===== src/rtl/prog_clock_divider_pkg.sv =====
// clkdiv_pkg: shared defaults, half-period type and per-channel state struct for prog_clock_divider
package clkdiv_pkg;
  localparam int CNT_W_DEF = 16;
  localparam int RESET_HALF_DEF = 5;
  localparam int HALF_MAX_W = 32;
  typedef logic [HALF_MAX_W-1:0] half_t;
  typedef struct packed {
    half_t active;
    half_t pending;
    half_t cnt;
    logic  clk_out;
    logic  tick;
  } ch_state_t;
  function automatic int ch_w(input int n);
    return n > 1 ? $clog2(n) : 1;
  endfunction
endpackage


===== src/rtl/prog_clock_divider_if.sv =====
// prog_clock_divider_if: write port and per-channel outputs; sync exists only with CLKDIV_SYNC_EN
interface prog_clock_divider_if
  import clkdiv_pkg::*;
#(
  parameter int NUM_CH = 2,
  parameter int CNT_W = CNT_W_DEF
);
  logic                     wr_en;
  logic [ch_w(NUM_CH)-1:0]  wr_ch;
  logic [CNT_W-1:0]         wr_half;
`ifdef CLKDIV_SYNC_EN
  logic                     sync;
`endif
  logic [NUM_CH-1:0]        clk_out;
  logic [NUM_CH-1:0]        tick;
  logic [NUM_CH-1:0]        upd_pending;
`ifdef CLKDIV_SYNC_EN
  modport master(output wr_en, wr_ch, wr_half, sync, input clk_out, tick, upd_pending);
  modport slave(input wr_en, wr_ch, wr_half, sync, output clk_out, tick, upd_pending);
`else
  modport master(output wr_en, wr_ch, wr_half, input clk_out, tick, upd_pending);
  modport slave(input wr_en, wr_ch, wr_half, output clk_out, tick, upd_pending);
`endif
endinterface


===== src/rtl/prog_clock_divider_channel.sv =====
// clkdiv_channel: one divider channel; state held at the widest supported width, narrower CNT_W zero-extends
module clkdiv_channel
  import clkdiv_pkg::*;
#(
  parameter int CNT_W = CNT_W_DEF,
  parameter int RESET_HALF = RESET_HALF_DEF
) (
  input  logic             clk,
  input  logic             rst,
  input  logic             i_wr,
  input  logic [CNT_W-1:0] i_wr_half,
  input  logic             i_sync,
  output logic             o_clk_out,
  output logic             o_tick,
  output logic             o_upd_pending
);
  ch_state_t r_s, w_n;
  half_t     w_wr_half;
  logic      w_run, w_toggle, w_rise;
  assign w_wr_half = half_t'(i_wr_half);
  assign w_run = r_s.active != '0;
  assign w_toggle = w_run && r_s.cnt == r_s.active - half_t'(1);
  assign w_rise = w_toggle && !r_s.clk_out;
  assign o_clk_out = r_s.clk_out;
  assign o_tick = r_s.tick;
  assign o_upd_pending = r_s.pending != r_s.active;
  // next state: a zero pending only lands on the rising toggle so a stopped channel parks high
  always_comb begin
    w_n = r_s;
    w_n.pending = i_wr ? w_wr_half : r_s.pending;
    w_n.tick = w_rise && !i_sync;
    w_n.clk_out = i_sync || !w_run || (w_toggle ? !r_s.clk_out : r_s.clk_out);
    w_n.cnt = (i_sync || !w_run || w_toggle) ? '0 : r_s.cnt + half_t'(1);
    w_n.active = i_sync ? w_n.pending
               : !w_run ? r_s.pending
               : (w_toggle && (r_s.pending != '0 || w_rise)) ? r_s.pending
               : r_s.active;
  end
  // state register with synchronous reset to the power-on half-period
  always_ff @(posedge clk)
    if (rst) r_s <= '{active: half_t'(RESET_HALF), pending: half_t'(RESET_HALF), cnt: '0, clk_out: 1'b1, tick: 1'b0};
    else r_s <= w_n;
endmodule


===== src/rtl/prog_clock_divider.sv =====
// prog_clock_divider: multi-channel runtime-programmable divider; optional phase sync via CLKDIV_SYNC_EN
module prog_clock_divider
  import clkdiv_pkg::*;
#(
  parameter int NUM_CH = 2,
  parameter int CNT_W = CNT_W_DEF,
  parameter int RESET_HALF = RESET_HALF_DEF
) (
  input logic                 clk_in,
  input logic                 reset,
  prog_clock_divider_if.slave bus
);
  localparam int CH_W = ch_w(NUM_CH);
  logic w_sync;
`ifdef CLKDIV_SYNC_EN
  assign w_sync = bus.sync;
`else
  assign w_sync = 1'b0;
`endif
  for (genvar i = 0; i < NUM_CH; i++) begin : g_ch
    logic w_wr;
    assign w_wr = bus.wr_en && bus.wr_ch == CH_W'(i);
    clkdiv_channel #(.CNT_W(CNT_W), .RESET_HALF(RESET_HALF)) u_ch (
      .clk          (clk_in),
      .rst          (reset),
      .i_wr         (w_wr),
      .i_wr_half    (bus.wr_half),
      .i_sync       (w_sync),
      .o_clk_out    (bus.clk_out[i]),
      .o_tick       (bus.tick[i]),
      .o_upd_pending(bus.upd_pending[i])
    );
  end
endmodule


===== src/flat_wrapper.sv =====
// flat-port wrapper written by rule: the top's interface ports become plain ports
module prog_clock_divider_flat import clkdiv_pkg::*;
#(
  parameter int NUM_CH = 2,
  parameter int CNT_W = CNT_W_DEF,
  parameter int RESET_HALF = RESET_HALF_DEF
)
  (clk_in, reset, bus_wr_en, bus_wr_ch, bus_wr_half, bus_clk_out, bus_tick, bus_upd_pending);
  prog_clock_divider_if #(.NUM_CH(NUM_CH), .CNT_W(CNT_W)) bus_i ();
  input logic clk_in;
  input logic reset;
  input wire logic [$bits(bus_i.wr_en)-1:0] bus_wr_en;
  input wire logic [$bits(bus_i.wr_ch)-1:0] bus_wr_ch;
  input wire logic [$bits(bus_i.wr_half)-1:0] bus_wr_half;
  output wire logic [$bits(bus_i.clk_out)-1:0] bus_clk_out;
  output wire logic [$bits(bus_i.tick)-1:0] bus_tick;
  output wire logic [$bits(bus_i.upd_pending)-1:0] bus_upd_pending;
  assign bus_i.wr_en = bus_wr_en;
  assign bus_i.wr_ch = bus_wr_ch;
  assign bus_i.wr_half = bus_wr_half;
  assign bus_clk_out = bus_i.clk_out;
  assign bus_tick = bus_i.tick;
  assign bus_upd_pending = bus_i.upd_pending;
  prog_clock_divider #(.NUM_CH(NUM_CH), .CNT_W(CNT_W), .RESET_HALF(RESET_HALF)) u_core (.clk_in(clk_in), .reset(reset), .bus(bus_i));
endmodule

===== config.mk =====
export PLATFORM = ihp-sg13g2
export DESIGN_NAME = prog_clock_divider_flat
export DESIGN_NICKNAME = d
export VERILOG_FILES = /design/src/rtl/prog_clock_divider_pkg.sv /design/src/rtl/prog_clock_divider_if.sv /design/src/rtl/prog_clock_divider_channel.sv /design/src/rtl/prog_clock_divider.sv /design/src/flat_wrapper.sv
export SDC_FILE = /design/constraint.sdc
export NUM_CORES = 1
export LEC_CHECK = 0
export ABC_AREA = 0
export BUFFER_PORTS_ARGS = -buffer_cell sg13g2_buf_2
export CAP_MARGIN = 15
export CORE_MARGIN = 20
export CORE_UTILIZATION = 65
export DETAILED_ROUTE_END_ITERATION = 12
export PLACE_DENSITY = 0.87
export SYNTH_ARGS = -nofsm -noshare
export SYNTH_HDL_FRONTEND = slang
export SYNTH_SLANG_ARGS = --single-unit

===== constraint.sdc =====
create_clock -name clk_in -period 5.7 [get_ports clk_in]
set_clock_uncertainty 0.15 [all_clocks]
set_input_delay 1.14 -clock clk_in [delete_from_list [all_inputs] [get_ports clk_in]]
set_output_delay 1.14 -clock clk_in [all_outputs]
set_load 0.1 [all_outputs]

======== Yosys cells after proc, flatten, opt, wreduce, memory -nomap -nowiden ========
Index checks and enable logic that the tools add are counted.
storage, ports and cells
  word-level logic and storage cells ...... 51
  bits in registers ....................... 132
cells by class
  add/subtract/negate cells ............... 4
  mux-type cells .......................... 6
  equal/unequal tests ..................... 6
  bitwise gates (word level) .............. 1
  reductions and logical operators ........ 24
operator list
  kind                                                   count
  nonzero test 32 bit                                    4
  adder 32 x 1 -> 32 bit, second input constant          2
  equality test 32 bit                                   2
  2-to-1 mux 16 bit                                      4
  subtractor 16 x 1 -> 17 bit, second input constant     2
  inequality test 16 bit                                 2
  logical AND 1 bit                                      8
  logical OR 1 bit                                       6
  zero test 1 bit                                        4
  inequality test 2 x 1 -> 1 bit, second input constant  2
  OR reduction 2 bit                                     2
  2-to-1 mux 1 bit                                       2
  NOT 1 bit                                              1

======== Logic depth before layout (Yosys ltp) ========
Gate-level depths: netlist of run 1.
  depth after elaboration ................. 8
  gate-level depth with buffers ........... 12
  mapped depth without buffers ............ 8

======== Modules after synthesis ========
A second synthesis of run 1 with hierarchy kept.
second synthesis, totals
  cell total of the unflattened synthesis .. 1401
  area, all modules ....................... 22745.1 um^2
by module, submodules not included
  module              instances  area an instance (um^2)  cells each
  clkdiv_channel      2          11358.0                  699
  prog_clock_divider  1          29.0                     3

======== Worst setup path after synthesis of run 1 ========
No wires, ideal clock.
  path type ............................... register to output
  start point ............................. register u_core.g_ch[1].u_ch.r_s[70] in the netlist's numbering
  end point ............................... output bus_upd_pending[1]
  cell stages (with the launch flop) ...... 6
  arrival time ............................ 947 ps
  data required time ...................... 4410 ps
  path slack .............................. 3463 ps
  path through ............................ dfrbpq_1 > buf_1 > xor2_1 > nor4_1 > nand4_1 > buf_1
on the way
  cells in the longest elaborated chain, start to end .. 1
ends and longest elaborated chain
  element                 RTL line                          RTL
  from (decl)             prog_clock_divider_channel.sv:17  ch_state_t r_s, w_n;
  from (signal assigned)  prog_clock_divider_channel.sv:41  if (rst) r_s <= '{active: half_t'(RESET_HALF), pending: half_t'(RESET_HALF), cnt: '0, clk_out: 1'b1, tick: 1'b ...
  from (signal assigned)  prog_clock_divider_channel.sv:42  else r_s <= w_n;
  inequality test 16 bit  prog_clock_divider_channel.sv:26  assign o_upd_pending = r_s.pending != r_s.active;
  to (decl)               flat_wrapper.sv:17                output wire logic [$bits(bus_i.upd_pending)-1:0] bus_upd_pending;
Every way passes these cells.

======== Worst setup path after layout of run 1 ========
  start point ............................. register u_core.g_ch[0].u_ch.r_s[67] in the netlist's numbering
  end point ............................... output bus_upd_pending[0]
on the way
  cells in the longest elaborated chain, start to end .. 1
ends and longest elaborated chain
  element                 RTL line
  from (decl)             prog_clock_divider_channel.sv:17
  from (signal assigned)  prog_clock_divider_channel.sv:41
  from (signal assigned)  prog_clock_divider_channel.sv:42
  inequality test 16 bit  prog_clock_divider_channel.sv:26
Every way passes these cells.

==> results of run 1 <==
-- worst max-delay path, cell delays in order (launching register included) --
cell      delay, ns
dfrbpq_1       0.25
xor2_1         0.13
nor4_1         0.18
nand4_1        0.16
buf_2          0.23
-- per-layer routing --
| layer | vias up | GRT usage | share of wire |
|---|---|---|---|
| Metal1 | 3185 | - | - |
| Metal2 | 2638 | 0.242 | 0.55 |
| Metal3 | 193 | 0.124 | 0.40 |
| Metal4 | 2 | 0.00459 | 0.053 |
| Metal5 | - | 0 | 0.00091 |
-- logic make-up after synthesis --
kind of cell | synth area share
AOI/OAI and AO/OA | 0.0519
xor gates and xnor gates | 0.122
buffers and inverters | 0.0857
DFF | 0.445
muxes | 0.0294
other | 0.000499
and+or+nand+nor | 0.266
-- state kept, by name, summed over array words and instances, names as in the netlist --
register                    count
u_core.g_ch.u_ch.o_clk_out      2
u_core.g_ch.u_ch.o_tick         2
u_core.g_ch.u_ch.r_s          128
-- worst paths after layout --
kind	slack (ns)	depth (start not counted)	startpoint	to
worst min-delay path	0.12	1	u_core.g_ch[1].u_ch.o_clk_out	u_core.g_ch[1].u_ch.o_tick
worst max register to register	3.36	10	u_core.g_ch[1].u_ch.r_s[66]	u_core.g_ch[1].u_ch.r_s[69]
worst max-delay path	3.08	4	u_core.g_ch[0].u_ch.r_s[67]	bus_upd_pending[0]
worst min register to register	0.12	1	u_core.g_ch[1].u_ch.o_clk_out	u_core.g_ch[1].u_ch.o_tick
-- cells in the final DEF, fill, tap and decap left out, types with 15 or more instances in the layout --
cell,instances
nor2_2,30
nor2_1,56
buf_8,33
nand2_1,102
dfrbpq_1,132
nor4_1,29
nor2b_1,36
a21oi_1,51
xor2_1,73
mux2_1,17
nand2b_1,28
nor3_1,17
buf_16,16
nand4_1,28
nand3_1,15
xnor2_1,49
buf_1,34
buf_2,25
tiehi,132
and2_1,15
inv_1,23
-- cell type report --
class | instances | area [sq um] | area share
tie | 132 | 958 | 0.0586
sequential | 132 | 6470 | 0.396
clock inverter | 4 | 21.8 | 0.00133
multi-input combinational | 634 | 6820 | 0.417
timing repair buffer | 59 | 474 | 0.0290
clock buffer | 49 | 1500 | 0.0920
inverter | 19 | 103 | 0.00633
-- synthesized netlist by cell type, types with 3 or more instances --
library cell,n
a21o_1,5
a21oi_1,51
a221oi_1,5
a22oi_1,3
and2_1,15
and3_1,8
and4_1,8
buf_1,43
buf_16,6
buf_2,12
buf_4,16
buf_8,8
dfrbpq_1,132
inv_1,19
mux2_1,17
mux2_2,6
nand2_1,102
nand2b_1,28
nand3_1,15
nand3b_1,5
nand4_1,28
nor2_1,56
nor2_2,30
nor2b_1,36
nor3_1,17
nor4_1,29
nor4_2,8
o21ai_1,12
or2_1,12
or3_1,3
or4_1,6
xnor2_1,49
xor2_1,73
-- power by group through the flow --
stage | Clock (mW) | Combinational (mW) | Sequential, mW
after detailed placement | 0 | 0.110 | 1.30
after global routing | 1.23 | 0.124 | 1.29
final | 1.18 | 0.113 | 1.29
after CTS | 1.19 | 0.111 | 1.29
after global placement | 0 | 0.107 | 1.29
after floorplan | 0 | 0.110 | 1.29
==> out/metrics.yaml, run 1 <==
outcome:
  outcome: "finished with violations"
  violations: "max-fanout violations"
floorplanning:
  core_sq_um: 21400
  taps: 0
  ios: 26
  initial_core_util: 0.678
  fp.dieArea_sq_um: 35900
  rows: 38
  die_w_microns: 190
  fp.dieH_microns: 190
final_layout:
  fillers: 894
  stdcell_area_sq_um: 16300
  final_layout_size_suffix_gt1_frac: 0.121
  stdcell_count: 1029
  postLayoutCoreUtil: 0.762
  nets: 1047
  diodes: 0
  syn_to_final_growth_pct: 12.4
route:
  vias: 6018
  route.metal4.wl_microns: 1220
  wl_per_cell_microns: 22.5
  wl_metal3_microns: 9280
  post-route-drc-count: 0
  drtPass1Iterations: 4
  drt-total-wl_microns: 23200
  avgViaCountPerCell: 5.85
  first_iter_violations: 378
  ant_nets: 0
  metal2_length_microns: 12600
clocking:
  worstSkewPairLatency_ns: 0.38
  cts_root_buffer: "buf_8"
  post_cts_resized: 0
  clkSinkCount: 132
  clk_pin_slew_ns: 0.02
  cts_tree: "done"
  numCtsBuffers: 49
  cts.path.max_buffers: 3
  cts_setup_buffers: 0
  htreeDepth: 5
  cts_hold_buf: 0
timing:
  report.final.slew_viol_count: 0
  setup_ws_ns: 3.08
  tightest_slew_ns: 0.327
  fmax_ghz: 0.381
  drv_fanout: 1
  tns_ns: 0
  fin_crit_ns: 2.62
  fin_crit_sh: 0.460
  holdWs_ns: 0.115
  rsz0062_at_grt: "false"
  setup_violations: 0
  maxSlewHeadroom: 0.870
  hold_viol: 0
worst_setup_path:
  cp_data_required_time_ns: 4.41
  path_max_fanout: 6
  crit_path_end_kind: "primary output"
  worstSetupPathType: "flip-flop to primary output"
  worstPathArrival_ns: 1.33
  crit_path_start_kind: "flip-flop"
global_routing:
  grt_pass1_wl_microns: 37800
  grt_max_degree: 17
  grt_usage: 0.0890
  grt_pass1_vias: 5925
  antenna_found_initial: 0
  grt_overflow_total: 0
synthesis:
  synthesis.instances: 873
  syn_area_per_cell_sq_um: 16.7
  synth_top_area_cell: "dfrbpq_1"
  ys_types: 40
  ys_ff_latch: 132
  synth_top_area_share: 0.445
  synth-seq-area-share: 0.445
  yosys_warnings: 1
  ys_top_cells_by_area: "dfrbpq_1 44%, xor2_1 7.3%, nand2_1 5.1%"
  synth_flop_cell: "dfrbpq_1"
  netlist_area_sq_um: 14500
placed_design:
  dp_hpwl_microns: 16400
  place.gp.congestion: 0.534
  dp_cells: 976
  portBuffers: 25
  place_ws_ns: 3.14
  dpl_cell_area_sq_um: 14800
power_and_ir_drop:
  sw_frac_of_total: 0.168
  power.switching_mw: 0.434
  power_mw: 2.58
  comb_power_share: 0.044
  pwr-share-clk: 0.457
  ir_worst_vdd_mv: 3.28
  power.density_nw_per_um2: 158
  p_int_mw: 2.14
  seqPwrFrac: 0.499
  leakage_nw: 425
hold_path:
  hold_class: "flip-flop to flip-flop"
run:
  maxCapViolCount: 0
Power figures use the tool's default switching activity.
==> run 2, diff against run 1 <==
Settings changed: ABC_AREA 0 to 1, CORE_UTILIZATION 65 to 56, PLACE_DENSITY 0.87 to 0.79.
Clock period 5.7 ns to 2.4 ns, I/O delays scaled along.
==> run 2 against run 1 <==
Net effect: the flow finishes with violations (max-fanout violations, negative setup slack); combinational power rose to 14 times the previous value; area after synthesis fell by 4.4%; power rose to 3.0 times the previous value; routed wire length up 15%; first-iteration DRC count shrank 9.5%; register-to-register slack worse by 3.5 ns; sequential cell count is the same; sequential share of layout area decreased by 2.9 points; final area grew 8.2%.
==> out/metrics.yaml, run 2 <==
worst_setup_path:
  critPathMaxStageDelay_ns: 0.20  # -0.05 ns
  crit_path_end_kind: "flip-flop"
  crit_family: "buffers and inverters"
  worstSetupPathType: "flip-flop to flip-flop"
  crit_path_start_kind: "flip-flop"
  slowest_stage: "dfrbpq_2"
  crit_path_frequent_cell: "buf_1"
  path_buf_inv: 27  # +26
  path_max_fanout: 3  # -3
  worstPathArrival_ns: 2.65  # +1.32 ns
  cp_data_required_time_ns: 2.47  # -1.94 ns
clocking:
  worstSkewPairLatency_ns: 0.37  # about the same
  cts_hold_buf: 0  # unchanged
  cts_root_buffer: "buf_8"
  htreeDepth: 5  # unchanged
  cts_tree: "done"
  clkSinkCount: 132  # unchanged
  numCtsBuffers: 49  # unchanged
  clk_pin_slew_ns: 0.03  # about the same
  cts.path.max_buffers: 3  # unchanged
route:
  first_iter_violations: 342  # -9.5%
  wl_metal3_microns: 10800  # +16%
  wl_per_cell_microns: 20.7  # -8.1%
  drt-total-wl_microns: 26700  # +15%
  metal2_length_microns: 14500  # +15%
  route.metal4.wl_microns: 1410  # +16%
  avgViaCountPerCell: 5.59  # -4.5%
  drtPass1Iterations: 4  # unchanged
  ant_nets: 0  # unchanged
  vias: 7207  # +20%
  post-route-drc-count: 0  # unchanged
power_and_ir_drop:
  seqPwrFrac: 0.434  # -0.065
  leakage_nw: 495  # +17%
  comb_power_share: 0.206  # +0.162
  power.density_nw_per_um2: 440  # +180%
  sw_frac_of_total: 0.239  # +0.0706
  p_int_mw: 5.92  # +180%
  pwr-share-clk: 0.360  # -0.097
  ir_worst_vdd_mv: 8.76  # +170%
  power.switching_mw: 1.86  # +330%
timing:
  setup_ws_ns: -0.179  # -3.25 ns
  fin_crit_sh: 1.07
  fin_crit_ns: 2.58
  maxSlewHeadroom: 0.874  # +0.00439
  rsz0062_at_grt: "true"
  report.final.slew_viol_count: 0  # unchanged
  tightest_slew_ns: 0.316  # -0.0110 ns
  drv_fanout: 1  # unchanged
  hold_viol: 0  # unchanged
  setup_violations: 18  # +18
  fmax_ghz: 0.388
global_routing:
  gr-usage-metal4: 0.00250  # -0.00208
  grt_usage: 0.0841  # -0.00488
  grt_pass1_vias: 6626  # +12%
  antenna_found_initial: 0  # unchanged
  grt.metal2_usage: 0.218  # -0.0235
  grt_pass1_wl_microns: 39300  # +4.0%
  busiest_layer: "Metal2"
  grt_overflow_total: 0  # unchanged
  grtUsagemetal3: 0.127  # +0.00239
  grt_max_degree: 17  # unchanged
final_layout:
  postLayoutCoreUtil: 0.746  # -0.0168
  nets: 1308  # +25%
  largest_reg_flops: 128  # unchanged
  diodes: 0  # unchanged
  syn_to_final_growth_pct: 27.3
  final_layout_size_suffix_gt1_frac: 0.157  # +0.0351
  layout_commonest_cell: "inv_1"
  regMostFlops: "u_core.g_ch.u_ch.r_s"
  fillers: 1040  # +16%
  layout_common_cells: "139 x inv_1, 132 x tiehi, 125 x dfrbpq_1"
synthesis:
  yosys_warnings: 1  # unchanged
  synth_top_area_cell: "dfrbpq_1"
  synth_flop_cell: "dfrbpq_1"
  syn_area_per_cell_sq_um: 14.2  # -15%
  synthesis.instances: 980  # +12%
  ys_ff_latch: 132  # unchanged
  yosysMostFrequentCell: "inv_1"
  synth-seq-area-share: 0.465  # +0.0206
  synth_top_area_share: 0.465  # +0.0206
  ys_types: 35  # -13%
  ys_top_cells_by_area: "dfrbpq_1 47%, nor2_1 6.7%, nand2_1 5.6%"
  netlist_top_cells_count: "142 x inv_1, 132 x dfrbpq_1, 128 x nor2_1"
  netlist_area_sq_um: 13900  # -4.4%
outcome:
  outcome: "finished with violations"
  violations: "max-fanout violations, negative setup slack"
floorplanning:
  fp.dieH_microns: 198  # +4.2%
  initial_core_util: 0.586  # -0.0925
  die_w_microns: 198  # +4.2%
  rows: 40  # +5.3%
  fp.dieArea_sq_um: 39000  # +8.6%
  taps: 0  # unchanged
  core_sq_um: 23700  # +11%
  ios: 26  # unchanged
hold_path:
  hold_class: "input pin to flip-flop"
placed_design:
  place.gp.congestion: 0.521  # -2.4%
  portBuffers: 25  # unchanged
  dp_hpwl_microns: 17800  # +8.5%
  place_ws_ns: -0.0227  # -3.16 ns
run:
  maxCapViolCount: 0  # unchanged
[run 2: power by group through the flow]
stage	Sequential [mW]	Clock [mW]	Combinational, mW
floorplan	3.35	0	1.08
global placement	3.38	0	1.20
detailed placement	3.39	0	1.23
CTS	3.37	2.81	1.26
global route	3.39	2.93	1.77
finish	3.37	2.80	1.61
[run 2: cells by family after synthesis]
| logic type | after synthesis | share of synthesized area |
|---|---|---|
| simple gates | 488 | 0.306 |
| buf+inv | 187 | 0.0913 |
| flops | 132 | 0.465 |
| compound gates | 115 | 0.0777 |
| xor+xnor | 57 | 0.0595 |
| other cells | 1 | 0.000522 |
[run 2: what timing repair did]
item	in CTS	in global routing
gates cloned	0	0
setup buffers	1	82
endpoints found under the setup margin	10	95
pin swaps	1	43
resized for setup	4	101
[run 2: worst reg2reg max path: cells and delay by family (launching register included)]
| kind | cells | stage delay, ns |
|---|---|---|
| buffers and inverters | 27 | 1.89 |
| AND/OR/NAND/NOR | 3 | 0.21 |
| flip-flops | 1 | 0.20 |
[run 2: through the flow]
step	std cells	hold slack, ns	area (sq um)	power [mW]	setup TNS, ns
global route	1290	0.121	17700	8.08	-9.80
CTS	1211	0.117	16600	7.44	0
detailed placement	1157	0.150	15100	4.62	-0.0333
global placement	1157	0.142	15100	4.59	0
finish	1290	0.139	17700	7.78	-0.788
floorplan	1111	0.110	14800	4.43	0
[run 2: area by class of cell]
type / count / area, sq um / share of cell area
tie cells: 132 / 958 / 0.0541
repair buffers: 170 / 1500 / 0.0846
clock buffers: 49 / 1500 / 0.0850
multi-input cells: 660 / 6440 / 0.364
clock inverters: 4 / 21.8 / 0.00123
inverters: 143 / 800 / 0.0452
flip-flops and latches: 132 / 6480 / 0.366
[run 2: path summary, 6_finish.rpt]
check | startpoint | to | slack, ns | depth (start not counted)
min reg2reg | u_core.g_ch[0].u_ch.r_s[32] | u_core.g_ch[0].u_ch.r_s[32] | 0.15 | 2
max reg2reg | u_core.g_ch[0].u_ch.r_s[3] | u_core.g_ch[0].u_ch.r_s[4] | -0.18 | 30
min | bus_wr_half[3] | u_core.g_ch[0].u_ch.r_s[37] | 0.14 | 3
max | u_core.g_ch[0].u_ch.r_s[3] | u_core.g_ch[0].u_ch.r_s[4] | -0.18 | 30
[run 2: routing by layer]
metal,up-vias,share of wire
Metal4,0,0.053
Metal3,205,0.40
Metal1,3767,-
Metal2,3235,0.54
Metal5,-,0
==> run 3, diff against run 2 <==
Settings changed: CELL_PAD_IN_SITES_DETAIL_PLACEMENT set to 1, CELL_PAD_IN_SITES_GLOBAL_PLACEMENT set to 2, CORE_UTILIZATION 56 to 37, PLACE_DENSITY 0.79 to 0.8.
==> run 3 against run 2 <==
Net effect: the run still ends with max-fanout violations, negative setup slack unresolved; final area increased by 4.0%; sequential share of layout area decreased by 1.4 points; critical path depth decreased by 8.
==> out/metrics.yaml, run 3 (synthesis results as in run 2) <==
outcome:
  outcome: "finished with violations"
  violations: "max-fanout violations, negative setup slack"
worst_setup_path:
  path_buf_inv: 3  # -89%
  worstSetupPathType: "flip-flop to flip-flop"
  critPathMaxStageDelay_ns: 0.20  # about the same
  r2r-start: "u_core.g_ch[0].u_ch.r_s[4]"
  slowest_stage: "dfrbpq_2"
  crit_path_end_kind: "flip-flop"
  rr_worst_depth: 22  # -27%
  r2r-end: "u_core.g_ch[0].u_ch.r_s[28]"
  path_max_fanout: 4  # +1
  cp_data_required_time_ns: 2.50  # +0.03 ns
  worstPathArrival_ns: 2.58  # -0.07 ns
  reg2reg_slack_ns: -0.08  # +0.10 ns
  crit_path_start_kind: "flip-flop"
  crit_family: "simple AND/OR/NAND/NOR gates"
  crit_chain: "nor2b_2 -> nand2_2 -> nor2_2 -> nand3_1 -> buf_1 -> nor3_2 -> nand2_2 -> nor2_2 -> nand3_1 -> buf_1 -> nor2_2 -> nand2_2 -> nor2b_2 -> nand3_1 -> nor2b_2 -> nand2_2 -> nor2_2 -> nand3_1 -> buf_1 -> nor3_2 -> nor2_1 -> nor2_1"
power_and_ir_drop:
  seqPwrFrac: 0.424  # -0.010
  comb_power_share: 0.222  # +0.016
  power.density_nw_per_um2: 432  # -1.8%
  sw_frac_of_total: 0.240  # +0.000632
  pwr-share-clk: 0.354  # -0.006
  power.switching_mw: 1.90  # +2.4%
  ir_worst_vdd_mv: 8.24  # -5.9%
  leakage_nw: 1100  # +120%
  p_int_mw: 6.04  # +2.0%
  power_mw: 7.94  # +2.1%
route:
  avgViaCountPerCell: 5.22  # -6.7%
  vias: 6957  # -3.5%
  drtPass1Iterations: 4  # unchanged
  wl_per_cell_microns: 22.1  # +6.6%
  first_iter_violations: 240  # -30%
  post-route-drc-count: 0  # unchanged
  ant_nets: 0  # unchanged
  drt-total-wl_microns: 29400  # +10%
clocking:
  worstSkewPairLatency_ns: 0.37  # about the same
  clkSinkCount: 132  # unchanged
  numCtsBuffers: 49  # unchanged
  htreeDepth: 5  # unchanged
  cts_root_buffer: "buf_8"
  cts.path.max_buffers: 3  # unchanged
  clk_pin_slew_ns: 0.03  # about the same
  cts_tree: "done"
timing:
  setup_ws_ns: -0.0803  # +0.0983 ns
  fin_crit_ns: 2.48  # -0.0983 ns
  maxSlewHeadroom: 0.889  # +0.0154
  tightest_slew_ns: 0.277  # -0.0387 ns
  fmax_ghz: 0.403  # +4.0%
  hold_viol: 0  # unchanged
  rsz0062_at_grt: "true"
  drv_fanout: 1  # unchanged
  fin_crit_sh: 1.03  # -0.0410
  setup_violations: 4  # -14
  report.final.slew_viol_count: 0  # unchanged
floorplanning:
  taps: 0  # unchanged
  initial_core_util: 0.380  # -0.205
  ios: 26  # unchanged
  fp.dieArea_sq_um: 54700  # +40%
  die_w_microns: 234  # +18%
  fp.dieH_microns: 234  # +18%
  core_sq_um: 36600  # +54%
  rows: 50  # +25%
final_layout:
  stdcell_area_sq_um: 18400  # +4.0%
  postLayoutCoreUtil: 0.503  # -0.242
  nets: 1352  # +3.4%
  layout_common_cells: "158 x buf_1, 140 x inv_1, 132 x tiehi"
  final_layout_size_suffix_gt1_frac: 0.178  # +0.0211
  regMostFlops: "u_core.g_ch.u_ch.r_s"
  layout_commonest_cell: "buf_1"
  largest_reg_flops: 128  # unchanged
  syn_to_final_growth_pct: 32.4
  diodes: 0  # unchanged
global_routing:
  grt_max_degree: 17  # unchanged
  grt_pass1_wl_microns: 45700  # +16%
  grt_usage: 0.0698  # -0.0143
  grt_pass1_vias: 7325  # +11%
  grt_overflow_total: 0  # unchanged
  antenna_found_initial: 0  # unchanged
placed_design:
  portBuffers: 25  # unchanged
  dp_hpwl_microns: 21100  # +18%
  dpl_cell_area_sq_um: 15300  # +1.3%
  place.gp.congestion: 0.491  # -5.8%
run:
  maxCapViolCount: 0  # unchanged
hold_path:
  whs_path_depth: 3  # unchanged
  hold_class: "input pin to flip-flop"
  min-delay-start: "bus_wr_half[12]"
  holdPathEnd: "u_core.g_ch[0].u_ch.r_s[46]"
run 3: power by group through the flow:
stage | clock network (mW) | logic, mW | registers, mW
CTS | 2.87 | 1.34 | 3.36
global placement | 0 | 1.32 | 3.38
finish | 2.82 | 1.76 | 3.37
global route | 2.98 | 1.95 | 3.39
detailed placement | 0 | 1.33 | 3.39
floorplan | 0 | 1.08 | 3.35
run 3: worst register-to-register path: cells and delay by family (launching register included):
family | cells | stage delay [ns]
buf+inv | 3 | 0.31
flops | 1 | 0.20
simple gates | 19 | 1.70
run 3: per-layer routing:
metal | wire [microns] | up-vias | global-route usage
Metal1 | - | 3844 | -
Metal5 | 0 | - | 0
Metal4 | 228 | 0 | 0
Metal3 | 12400 | 55 | 0.112
Metal2 | 16800 | 3058 | 0.175
run 3: area by class of cell:
cell class | instances | area [sq um]
fillers | 2647 | 18200
multi-input cells | 660 | 6580
flip-flops and latches | 132 | 6480
repair buffers | 214 | 2060
clock buffers | 49 | 1500
tie cells | 132 | 958
inverters | 143 | 802
clock inverters | 4 | 21.8
run 3: worst max path at each step:
| stage | startpoint | depth (start not counted) | slack [ns] | to |
|---|---|---|---|---|
| after CTS | u_core.g_ch[0].u_ch.r_s[3] | 27 | 0.003 | u_core.g_ch[0].u_ch.r_s[15] |
| after global routing | u_core.g_ch[0].u_ch.r_s[2] | 23 | -0.34 | u_core.g_ch[0].u_ch.r_s[28] |
| after floorplan | u_core.g_ch[0].u_ch.r_s[66] | 22 | 0.11 | u_core.g_ch[0].u_ch.r_s[80] |
| final | u_core.g_ch[0].u_ch.r_s[4] | 22 | -0.08 | u_core.g_ch[0].u_ch.r_s[28] |
| after global placement | u_core.g_ch[0].u_ch.r_s[3] | 16 | -0.05 | u_core.g_ch[0].u_ch.r_s[31] |
| after detailed placement | u_core.g_ch[0].u_ch.r_s[3] | 16 | -0.11 | u_core.g_ch[0].u_ch.r_s[31] |
run 3: through the flow:
stage                     TNS, ns  hold slack, ns  setup WS, ns  std cells
after floorplan                 0           0.110         0.115       1111
after global placement     -0.109           0.142       -0.0511       1173
after detailed placement   -0.498           0.143        -0.113       1173
after CTS                       0           0.112       0.00329       1274
after global routing        -7.10           0.114        -0.337       1334
final                      -0.251           0.143       -0.0803       1334
run 3: repair_timing:
| item | CTS | global route |
|---|---|---|
| gates resized for setup | 2 | 124 |
| pin swaps | 6 | 63 |
| setup buffers | 48 | 78 |
| hold buffers | 0 | 0 |
| endpoints found under the setup margin | 7 | 94 |
